$ cat src/rtl/nap_alarm_scheduler.sv
// Drives the external BCD time adder to compute wake time = cur_time + nap_len.
// It re-launches the adder while the sum is unnormalised, wraps at 24 h, then arms and raises the alarm.
//
// state  | meaning
// IDLE   | waiting for start
// LAUNCH | add_en high for one cycle
// WAIT   | waiting for add_complete, timeout running
// CHECK  | decide: saturation, relaunch, pass overflow or wrap
// WRAP   | fold hours >= 24 back into 00..23, load alarm_time
// ARMED  | waiting for cur_time == alarm_time
// ALARM  | alarm raised until ack/cancel
module nap_alarm_scheduler #(
  parameter int MAX_PASSES   = 8,
  parameter int WAIT_TIMEOUT = 32
) (
  input  logic        clock,
  input  logic        reset,
  input  logic [23:0] cur_time,
  input  logic [23:0] nap_len,
  input  logic        start,
  input  logic        cancel,
  input  logic        ack,
  output logic        add_en,
  output logic [23:0] add_o,
  output logic [23:0] add_p,
  input  logic [23:0] add_result,
  input  logic        add_complete,
  input  logic        add_recursive,
  output logic [23:0] alarm_time,
  output logic        armed,
  output logic        alarm,
  output logic        busy,
  output logic        err,
  output logic [3:0]  pass_cnt
);

  localparam int TW = $clog2(WAIT_TIMEOUT);
  localparam logic [TW-1:0] T_LOAD = TW'(WAIT_TIMEOUT - 1);
  localparam logic [3:0]    MAX_P  = 4'(MAX_PASSES);
  localparam logic [23:0]   SAT    = 24'h995959;

  typedef enum logic [2:0] {
    S_IDLE, S_LAUNCH, S_WAIT, S_CHECK, S_WRAP, S_ARMED, S_ALARM
  } state_t;

  state_t         state;
  logic [TW-1:0]  timer;
  logic [23:0]    res;
  logic           rec;
  logic [23:0]    wrapped;

  // BCD subtract of 24 from the hour pair: ones digit -4 with borrow, tens digit -2.
  always_comb begin
    wrapped = res;
    if (res[23:16] >= 8'h24) begin
      if (res[19:16] < 4'd4) begin
        wrapped[19:16] = res[19:16] + 4'd6;
        wrapped[23:20] = res[23:20] - 4'd3;
      end else begin
        wrapped[19:16] = res[19:16] - 4'd4;
        wrapped[23:20] = res[23:20] - 4'd2;
      end
    end
  end

  always_ff @(posedge clock) begin
    if (reset) begin
      state      <= S_IDLE;
      add_en     <= 1'b0;
      add_o      <= '0;
      add_p      <= '0;
      alarm_time <= '0;
      armed      <= 1'b0;
      alarm      <= 1'b0;
      busy       <= 1'b0;
      err        <= 1'b0;
      pass_cnt   <= '0;
      timer      <= '0;
      res        <= '0;
      rec        <= 1'b0;
    end else begin
      add_en <= 1'b0;
      if (cancel && state != S_IDLE) begin
        state <= S_IDLE;
        armed <= 1'b0;
        alarm <= 1'b0;
        busy  <= 1'b0;
      end else begin
        case (state)
          S_IDLE: if (start) begin
            add_o    <= cur_time;
            add_p    <= nap_len;
            pass_cnt <= '0;
            err      <= 1'b0;
            add_en   <= 1'b1;
            busy     <= 1'b1;
            state    <= S_LAUNCH;
          end
          S_LAUNCH: begin
            pass_cnt <= pass_cnt + 4'd1;
            timer    <= T_LOAD;
            state    <= S_WAIT;
          end
          S_WAIT: begin
            if (add_complete) begin
              res   <= add_result;
              rec   <= add_recursive;
              state <= S_CHECK;
            end else if (timer == '0) begin
              err   <= 1'b1;
              busy  <= 1'b0;
              state <= S_IDLE;
            end else begin
              timer <= timer - 1'b1;
            end
          end
          S_CHECK: begin
            if (!rec && res == SAT) begin
              err   <= 1'b1;
              busy  <= 1'b0;
              state <= S_IDLE;
            end else if (rec && pass_cnt < MAX_P) begin
              add_o  <= res;
              add_p  <= '0;
              add_en <= 1'b1;
              state  <= S_LAUNCH;
            end else if (rec) begin
              err   <= 1'b1;
              busy  <= 1'b0;
              state <= S_IDLE;
            end else begin
              state <= S_WRAP;
            end
          end
          S_WRAP: begin
            alarm_time <= wrapped;
            armed      <= 1'b1;
            busy       <= 1'b0;
            state      <= S_ARMED;
          end
          S_ARMED: if (cur_time == alarm_time) begin
            armed <= 1'b0;
            alarm <= 1'b1;
            state <= S_ALARM;
          end
          S_ALARM: if (ack) begin
            alarm <= 1'b0;
            state <= S_IDLE;
          end
          default: state <= S_IDLE;
        endcase
      end
    end
  end

endmodule

$ cat config.mk
export PLATFORM = asap7
export DESIGN_NAME = nap_alarm_scheduler
export DESIGN_NICKNAME = d
export VERILOG_FILES = /design/src/rtl/nap_alarm_scheduler.sv
export SDC_FILE = /design/constraint.sdc
export NUM_CORES = 1
export LEC_CHECK = 0
export BUFFER_PORTS_ARGS = -buffer_cell BUFx4_ASAP7_75t_R
export CAP_MARGIN = 20
export CELL_PAD_IN_SITES_DETAIL_PLACEMENT = 0
export CELL_PAD_IN_SITES_GLOBAL_PLACEMENT = 1
export CORE_UTILIZATION = 38
export CORNER = TC
export DETAILED_ROUTE_END_ITERATION = 7
export GPL_ROUTABILITY_DRIVEN = 0
export PLACE_DENSITY = 0.78
export SYNTH_ARGS = -nofsm -noshare
export SYNTH_HDL_FRONTEND = slang
export SYNTH_SLANG_ARGS = --single-unit
$ cat constraint.sdc
# times in ps, capacitances in fF
create_clock -name clock -period 240 [get_ports clock]
set_input_delay 24 -clock clock [delete_from_list [all_inputs] [get_ports clock]]
set_output_delay 24 -clock clock [all_outputs]
set_load 3 [all_outputs]
==> metrics.yaml, run 1 <==
synth.area.top_cells: "DFFHQNx1, OA211x2, NAND2x1, AOI211x1, INVx1"
syn_avg_cell_area_um2: 0.127
gr-usage-all-layers_pct: 9.99
cts_max_level: 4
grt_pass1_wl_mm: 3.60
violations: "setup timing"
swShare_pct: 30.7
layout_common_cells: "BUFx4, DFFHQNx1, INVx1"
p_clk_share_pct: 31.5
worst_slack_ps: -38.1
die-area_um2: 284
syn_inst: 657
drc: 0
clock_path_buffers: 2
netlist_area_um2: 83.7
avgRoutedWirePerCell_um: 2.05
first_pass_iters: 4
rows: 54
place_area_um2: 109
io_buffer_count: 159
peakVddDrop_mv: 6.07
clk-insertion-delay-late_ps: 85
avgViaCountPerCell: 6.57
multiInputGateArea_um2: 44.0
vias: 7442
fmax_ghz: 3.60
clock-sinks: 114
yosysSeqAreaShare_pct: 39.7
max_cap_violations: 0
grt_max_degree: 48
layout.nets: 1091
synthDominantCellAreaShare_pct: 39.7
finalCriticalPeriod_ps: 278
status: "finished, violations left"
finalSetupViolCount: 112
syn_nets: 736
final_common_cell: "BUFx4"
grt_pass1_vias: 7098
ys_ff_latch: 114
crit_required_ps: 318
initial_utilization_pct: 38.8
synth.distinct_cells: 31
wl_mm: 2.32
numCtsBuffers: 17
die_w_um: 16.8
hold_viol_final: 0
place_hpwl_mm: 1.66
p_leak_nw: 146
crit_arrival_ps: 356
synth_area_leader_cell: "DFFHQNx1"
timing.slew.headroom_pct: 57.9
p_per_area_mw_per_mm2: 17900
cp-end-kind: "register"
p_sw_uw: 714
hold_class: "input port to register"
skew_ps: 5.82
drive_gt1_share_pct: 59.5
final_util_pct: 60.3
die_h_um: 16.8
path_class: "register to register"
fin_cells: 1133
clk_pin_slew_ps: 15
ios: 160
combPwrFrac_pct: 36.7
grt.overflow.total: 0
core_area_um2: 216
rsz0062_at_grt: "yes"
power_frac_seq_pct: 31.8
fin_crit_sh_pct: 116
cts_tree: "built"
area_delta_synth_final_pct: 55.4
synth_warnings: 1
regArea_um2: 33.3
start_kind: "register"
maxSlewViolCount: 0
p_total_mw: 2.32
root_buffer: "BUFx4"
critPathMaxFanout: 24
n_fill_cell: 1062
p_int_mw: 1.61
worst_pin_slew_ps: 135
diodes: 0
tns_ps: -3168
dpl.cell_count: 979
dr.first_iter.drc_count: 118
ant_nets: 0
design_area_um2: 130
per-layer routing:
metal	vias up	wire length (um)	global-route usage (%)
M1	2915	-	-
M2	3969	897	22.5
M3	466	1130	20.0
M4	92	225	3.44
M5	0	74	2.68
M6	0	0	0
M7	-	0	0
flip-flops by register name, summed over array words and instances (netlist names), 3 cells and up:
signal / flops
add_o: 24
add_p: 24
alarm_time: 24
pass_cnt: 4
res: 24
state: 3
timer: 5
area by class of cell:
class                      instances  area share [%]
multi-input combinational        387            33.8
clock inverter                    11            1.75
sequential                       114            25.6
inverter                         108            3.70
timing repair buffer             384            29.2
clock buffer                      21            3.57
tap                              108            2.42
power groups by stage:
stage	clock network, mW	registers (mW)	logic, mW
2_1_floorplan	0	0.758	0.481
3_3_place_gp	0	0.756	0.718
3_5_place_dp	0	0.757	0.724
4_1_cts	0.737	0.740	0.829
5_1_grt	0.757	0.743	0.888
6_report	0.731	0.740	0.854
Yosys cell counts:
cell / instances
AO221x1: 1
AO21x1: 34
AO32x1: 3
XNOR2x2: 2
BUFx2: 42
BUFx3: 4
AOI21x1: 6
AND4x1: 13
OR4x2: 1
INVx1: 107
OR2x2: 4
XOR2x1: 5
NAND2x1: 75
AND5x1: 5
AND3x1: 36
DFFHQNx1: 114
OA211x2: 75
AO31x2: 1
AOI211x1: 30
OAI21x1: 2
OR4x1: 5
AND3x2: 1
OR5x1: 2
OA21x2: 14
INVx2: 1
NOR2x1: 10
BUFx8: 2
OR3x1: 9
AND2x2: 32
XOR2x2: 20
BUFx6f: 1
per-stage QoR:
| stage | hold WS [ps] | setup WS (ps) |
|---|---|---|
| after floorplan | 43.4 | -33.9 |
| after global placement | 57.9 | -30.4 |
| after detailed placement | 58.1 | -35.0 |
| after CTS | 2.70 | -34.6 |
| after global routing | 3.48 | -44.5 |
| final | 6.72 | -38.1 |
what timing repair did:
item,4_1_cts,5_1_grt
pin swaps,24,27
setup endpoints to repair,107,114
resized for setup,75,18
setup buffers,15,12
hold buffers,87,0
gates cloned,10,2
endpoints found under the hold margin,62,0
cell families after synthesis:
group                     count (synthesis)  synth area share (%)
and+or+nand+nor                         193                  20.8
AOI/OAI and AO/OA                       166                  24.0
buffers and inverters                   157                  10.3
DFF                                     114                  39.7
xor gates and xnor gates                 27                  5.26
path summary, 6_finish.rpt:
check        startpoint   endpoint  slack [ps]  depth (start not counted)
max            state[2]  add_p[14]         -38                          8
min              cancel   state[2]           7                          4
max reg2reg    state[2]  add_p[14]         -38                          8
min reg2reg    add_o[3]   add_o[3]          58                          1
worst max-delay path: stages (launching register included):
cell and delay [ps]:
DFFHQNx1 65, BUFx3 26, AND3x1 28, AND3x1 30
BUFx3 21, AOI21x1 18, BUFx6f 31, AO21x1 27
AND2x2 20
No activity file was read; power rests on OpenSTA's default activity.
==> run 2, diff against run 1 <==
--- a/config.mk
+++ b/config.mk
@@ -13,6 +13,7 @@
 export CORNER = TC
 export DETAILED_ROUTE_END_ITERATION = 7
 export GPL_ROUTABILITY_DRIVEN = 0
+export MAX_ROUTING_LAYER = M5
 export PLACE_DENSITY = 0.78
 export SYNTH_ARGS = -nofsm -noshare
 export SYNTH_HDL_FRONTEND = slang
==> metrics.yaml, run 2 (synthesis results as in run 1) <==
finalSetupViolCount: 110
p_total_mw: 2.39
clock_path_buffers: 2
path_cells: "INVx2, BUFx6f, OR4x1, OR2x6, BUFx12f, NAND2x2, OA211x2"
place_hpwl_mm: 1.66
path_class: "register to register"
cts_tree: "built"
grt_pass1_vias: 7087
avgViaCountPerCell: 6.55
clk_pin_slew_ps: 15
wl_m4_um: 212
fin_crit_sh_pct: 115
die_w_um: 16.8
r2r_start: "state[2]"
ant_nets: 0
start_kind: "register"
io_buffer_count: 159
hold_path_end: "state[1]"
clock-sinks: 114
critPathMaxStageDelay_ps: 65
layout.nets: 1090
timing.slew.headroom_pct: 59.5
p_int_mw: 1.70
wl_mm: 2.30
violations: "setup timing"
min_path_cells: 5
critPathMaxFanout: 8
cp-end-kind: "register"
tns_ps: -2906
power_frac_seq_pct: 30.9
crit_slowest_cell: "DFFHQNx1"
combPwrFrac_pct: 34.1
initial_utilization_pct: 38.8
layout_common_cells: "BUFx4, DFFHQNx1, INVx1"
dr.first_iter.drc_count: 126
die_h_um: 16.8
cp.depth: 7
dr_wl_m3_mm: 1.12
die-area_um2: 284
min-delay-start: "add_complete"
worstRegToRegCells: 7
gr-usage-all-layers_pct: 12.8
worst_slack_ps: -36.4
p_per_area_mw_per_mm2: 18500
drc: 0
hold_slack_ps: 8.96
peakVddDrop_mv: 6.73
p_sw_uw: 689
worst-path-buf-inv: 3
grt_pass1_wl_mm: 3.53
r2r_setup_slack_ps: -36
area_delta_synth_final_pct: 54.4
skew_ps: 5.19
final_common_cell: "BUFx4"
diodes: 0
status: "finished, violations left"
p_leak_nw: 146
numCtsBuffers: 17
crit_arrival_ps: 346
cp_top_family: "simple AND/OR/NAND/NOR gates"
clk-insertion-delay-late_ps: 84
drive_gt1_share_pct: 59.1
rows: 54
crit_required_ps: 309
swShare_pct: 28.8
avgRoutedWirePerCell_um: 2.03
core_area_um2: 216
hold_viol_final: 0
max_cap_violations: 0
finalCriticalPeriod_ps: 276
worst_pin_slew_ps: 130
maxSlewViolCount: 0
grt.overflow.total: 0
hold_class: "input port to register"
root_buffer: "BUFx4"
reg2reg_to: "res[1]"
n_fill_cell: 1050
first_pass_iters: 4
grt_max_degree: 48
fmax_ghz: 3.62
vias: 7412
p_clk_share_pct: 35.0
cts_max_level: 4
rsz0062_at_grt: "yes"
ios: 160
wl_m2_um: 902
run 2: cell count changes in the layout (fill, tap and decap cells not counted), sizes merged:
| cell | change |
|---|---|
| BUF | +3 |
| CKINVDC | -4 |
run 2: area by class of cell:
cell class / count / area, um^2 / share of cell area (%)
well taps: 108 / 3.15 / 2.44
clock inverters: 7 / 0.948 / 0.733
multi-input cells: 387 / 43.8 / 33.9
clock buffers: 25 / 6.08 / 4.70
inverters: 108 / 4.80 / 3.71
flip-flops and latches: 114 / 33.3 / 25.7
repair buffers: 383 / 37.2 / 28.8
run 2: tightest hold or removal path, cell delays in order:
cell,delay (ps)
BUFx4,23
AND3x1,17
INVx1,9
AOI21x1,9
OA21x2,23
run 2: what timing repair did:
action                                  4_1_cts  5_1_grt
cloned                                        8        2
hold buffers                                 88        0
gates resized for setup                      61       19
hold endpoints to repair                     62        0
pin swaps                                    21       20
endpoints found under the setup margin      105      114
setup buffers                                 8       19
run 2: through the flow:
step | setup WS (ps) | cell area [um^2] | util [%] | cells
finish | -36.4 | 129 | 59.9 | 1132
detailed placement | -33.2 | 109 | 50.6 | 980
CTS | -32.1 | 127 | 58.9 | 1115
global placement | -30.8 | 109 | 50.6 | 980
floorplan | -33.9 | 84.3 | - | 657
global route | -43.0 | 129 | 59.9 | 1132
run 2: how the worst max path moves through the flow:
stage	from	to	slack (ps)
final	state[2]	res[1]	-36
after global routing	state[2]	timer[1]	-43
after detailed placement	state[2]	add_p[14]	-33
after floorplan	timer[2]	timer[4]	-34
after CTS	state[0]	timer[1]	-32
after global placement	alarm_time[1]	alarm	-31
run 2: power by group through the flow:
stage	clock [mW]	sequential [mW]	combinational [mW]
after CTS	0.839	0.740	0.796
after floorplan	0	0.758	0.481
after global routing	0.862	0.742	0.847
final	0.835	0.739	0.815
after detailed placement	0	0.758	0.726
after global placement	0	0.756	0.721
run 2: layer usage:
metal / global-route usage (%) / up-vias / part of all wire (%)
M1: - / 2914 / -
M2: 22.3 / 3936 / 39
M3: 19.9 / 473 / 49
M4: 2.98 / 89 / 9.2
M5: 2.63 / 0 / 3.0
M6: - / 0 / 0
M7: - / - / 0
==> run 3, diff against run 2 <==
==> constraint.sdc (replaced) <==
# times in ps, capacitances in fF
create_clock -name clock -period 240 [get_ports clock]
set_input_delay 60 -clock clock [delete_from_list [all_inputs] [get_ports clock]]
set_output_delay 60 -clock clock [all_outputs]
set_load 3 [all_outputs]
==> metrics.yaml, run 3 (synthesis results as in run 1) <==
critPathMaxFanout: 5
die_w_um: 16.8
reg2reg_to: "busy"
min_path_cells: 2
p_leak_nw: 159
max_cap_violations: 0
grt_pass1_wl_mm: 3.55
fmax_ghz: 3.59
dp_slack_ps: -65.5
cts_max_level: 4
vias: 7271
clock-sinks: 114
grt_max_degree: 33
numCtsBuffers: 17
place_hpwl_mm: 1.67
crit_required_ps: 313
avgViaCountPerCell: 6.57
ctsHoldBuffers: 0
critPathMaxStageDelay_ps: 71
r2r_start: "state[1]"
r2r_setup_slack_ps: -38
hold_path_end: "res[21]"
crit_arrival_ps: 351
gr-usage-all-layers_pct: 12.9
area_delta_synth_final_pct: 56.8
maxSlewViolCount: 0
worst_pin_slew_ps: 83.5
cts_tree: "built"
layout_common_cells: "BUFx3, DFFHQNx1, BUFx4"
avgRoutedWirePerCell_um: 2.13
ios: 160
core_area_um2: 216
diodes: 0
crit_top_cell: "BUFx3"
die-area_um2: 284
worst_slack_ps: -38.2
path_class: "register to register"
initial_utilization_pct: 38.8
p_total_mw: 2.51
skew_ps: 5.35
worstRegToRegCells: 7
dr.first_iter.drc_count: 149
peakVddDrop_mv: 7.20
min-delay-start: "add_result[21]"
clock_path_buffers: 2
rsz0062_at_grt: "yes"
drc: 0
die_h_um: 16.8
layout.nets: 1064
timing.slew.headroom_pct: 73.9
grt_pass1_vias: 6894
drive_gt1_share_pct: 60.1
path_cells: "BUFx3, OR4x1, BUFx3, AND3x1, OA211x2, AOI21x1, OA21x2"
crit_slowest_cell: "DFFHQNx1"
final_common_cell: "BUFx3"
place_area_um2: 110
hold_class: "input port to register"
p_per_area_mw_per_mm2: 19100
finalSetupViolCount: 131
violations: "setup timing"
clk-insertion-delay-late_ps: 84
grt.overflow.total: 0
clk_pin_slew_ps: 15
rows: 54
root_buffer: "BUFx4"
fin_crit_sh_pct: 116
first_pass_iters: 5
design_area_um2: 131
start_kind: "register"
cp-end-kind: "register"
hold_viol_final: 0
finalCriticalPeriod_ps: 278
status: "finished, violations left"
wl_mm: 2.35
ant_nets: 0
io_buffer_count: 159
run 3: changes by cell type in the layout (fill, tap and decap cells not counted), moves of 8 or more:
cell,change
BUFx2,-88
BUFx3,+58
BUFx4,-80
BUFx4f,+30
BUFx6f,+53
INVx1,-27
INVx2,+25
NAND2x1,+8
NAND2x2,-8
run 3: worst max-delay path: cells and delay by family, from the launching register on:
kind            cells  cell delay, ps
flops               1              71
compound gates      3              70
buf+inv             2              58
simple gates        2              67
run 3: layout make-up:
cell class | count | area, um^2
Multi-Input combinational cell | 387 | 43.5
Fill cell | 1027 | 84.4
Tap cell | 108 | 3.15
Inverter | 108 | 5.22
Clock inverter | 7 | 0.729
Clock buffer | 25 | 6.31
Sequential cell | 114 | 33.3
Timing Repair Buffer | 357 | 39.2
run 3: worst max-delay path by stage:
stage,from,to,cells past startpoint
final,state[1],busy,7
after global routing,state[1],busy,7
after CTS,alarm_time[19],alarm,6
after detailed placement,cur_time[1],alarm,7
after global placement,cur_time[19],alarm,7
after floorplan,timer[2],timer[4],7
run 3: per-layer routing:
layer | wire [um] | GRT usage (%) | share of wire (%)
M2 | 924 | 23.3 | 39
M3 | 1130 | 19.2 | 48
M4 | 226 | 2.91 | 9.6
M5 | 74 | 2.94 | 3.1
M6 | 0 | - | 0
M7 | 0 | - | 0
run 3: stage by stage:
step | hold WS (ps) | utilization, % | setup TNS, ps | instances
after floorplan | 56.4 | - | -1444 | 657
after global placement | 58.0 | 51.0 | -2446 | 987
after detailed placement | 57.9 | 51.0 | -2546 | 987
after CTS | 12.7 | 58.4 | -2639 | 1075
after global routing | 9.36 | 60.9 | -4192 | 1106
final | 15.1 | 60.9 | -3259 | 1106
run 3: where the power goes:
| group | total (mW) | leakage (nW) | internal [mW] | switching (mW) |
|---|---|---|---|---|
| combinational | 0.918 | 123 | 0.516 | 0.401 |
| sequential | 0.737 | 25.4 | 0.697 | 0.0402 |
| clock | 0.857 | 10.7 | 0.583 | 0.275 |
run 3: what timing repair did:
action / in CTS / in global routing
gates cloned: 10 / 2
gates resized for setup: 140 / 98
endpoints found under the setup margin: 166 / 193
pin swaps: 20 / 24
setup buffers: 46 / 31
hold endpoints to repair: 0 / 0
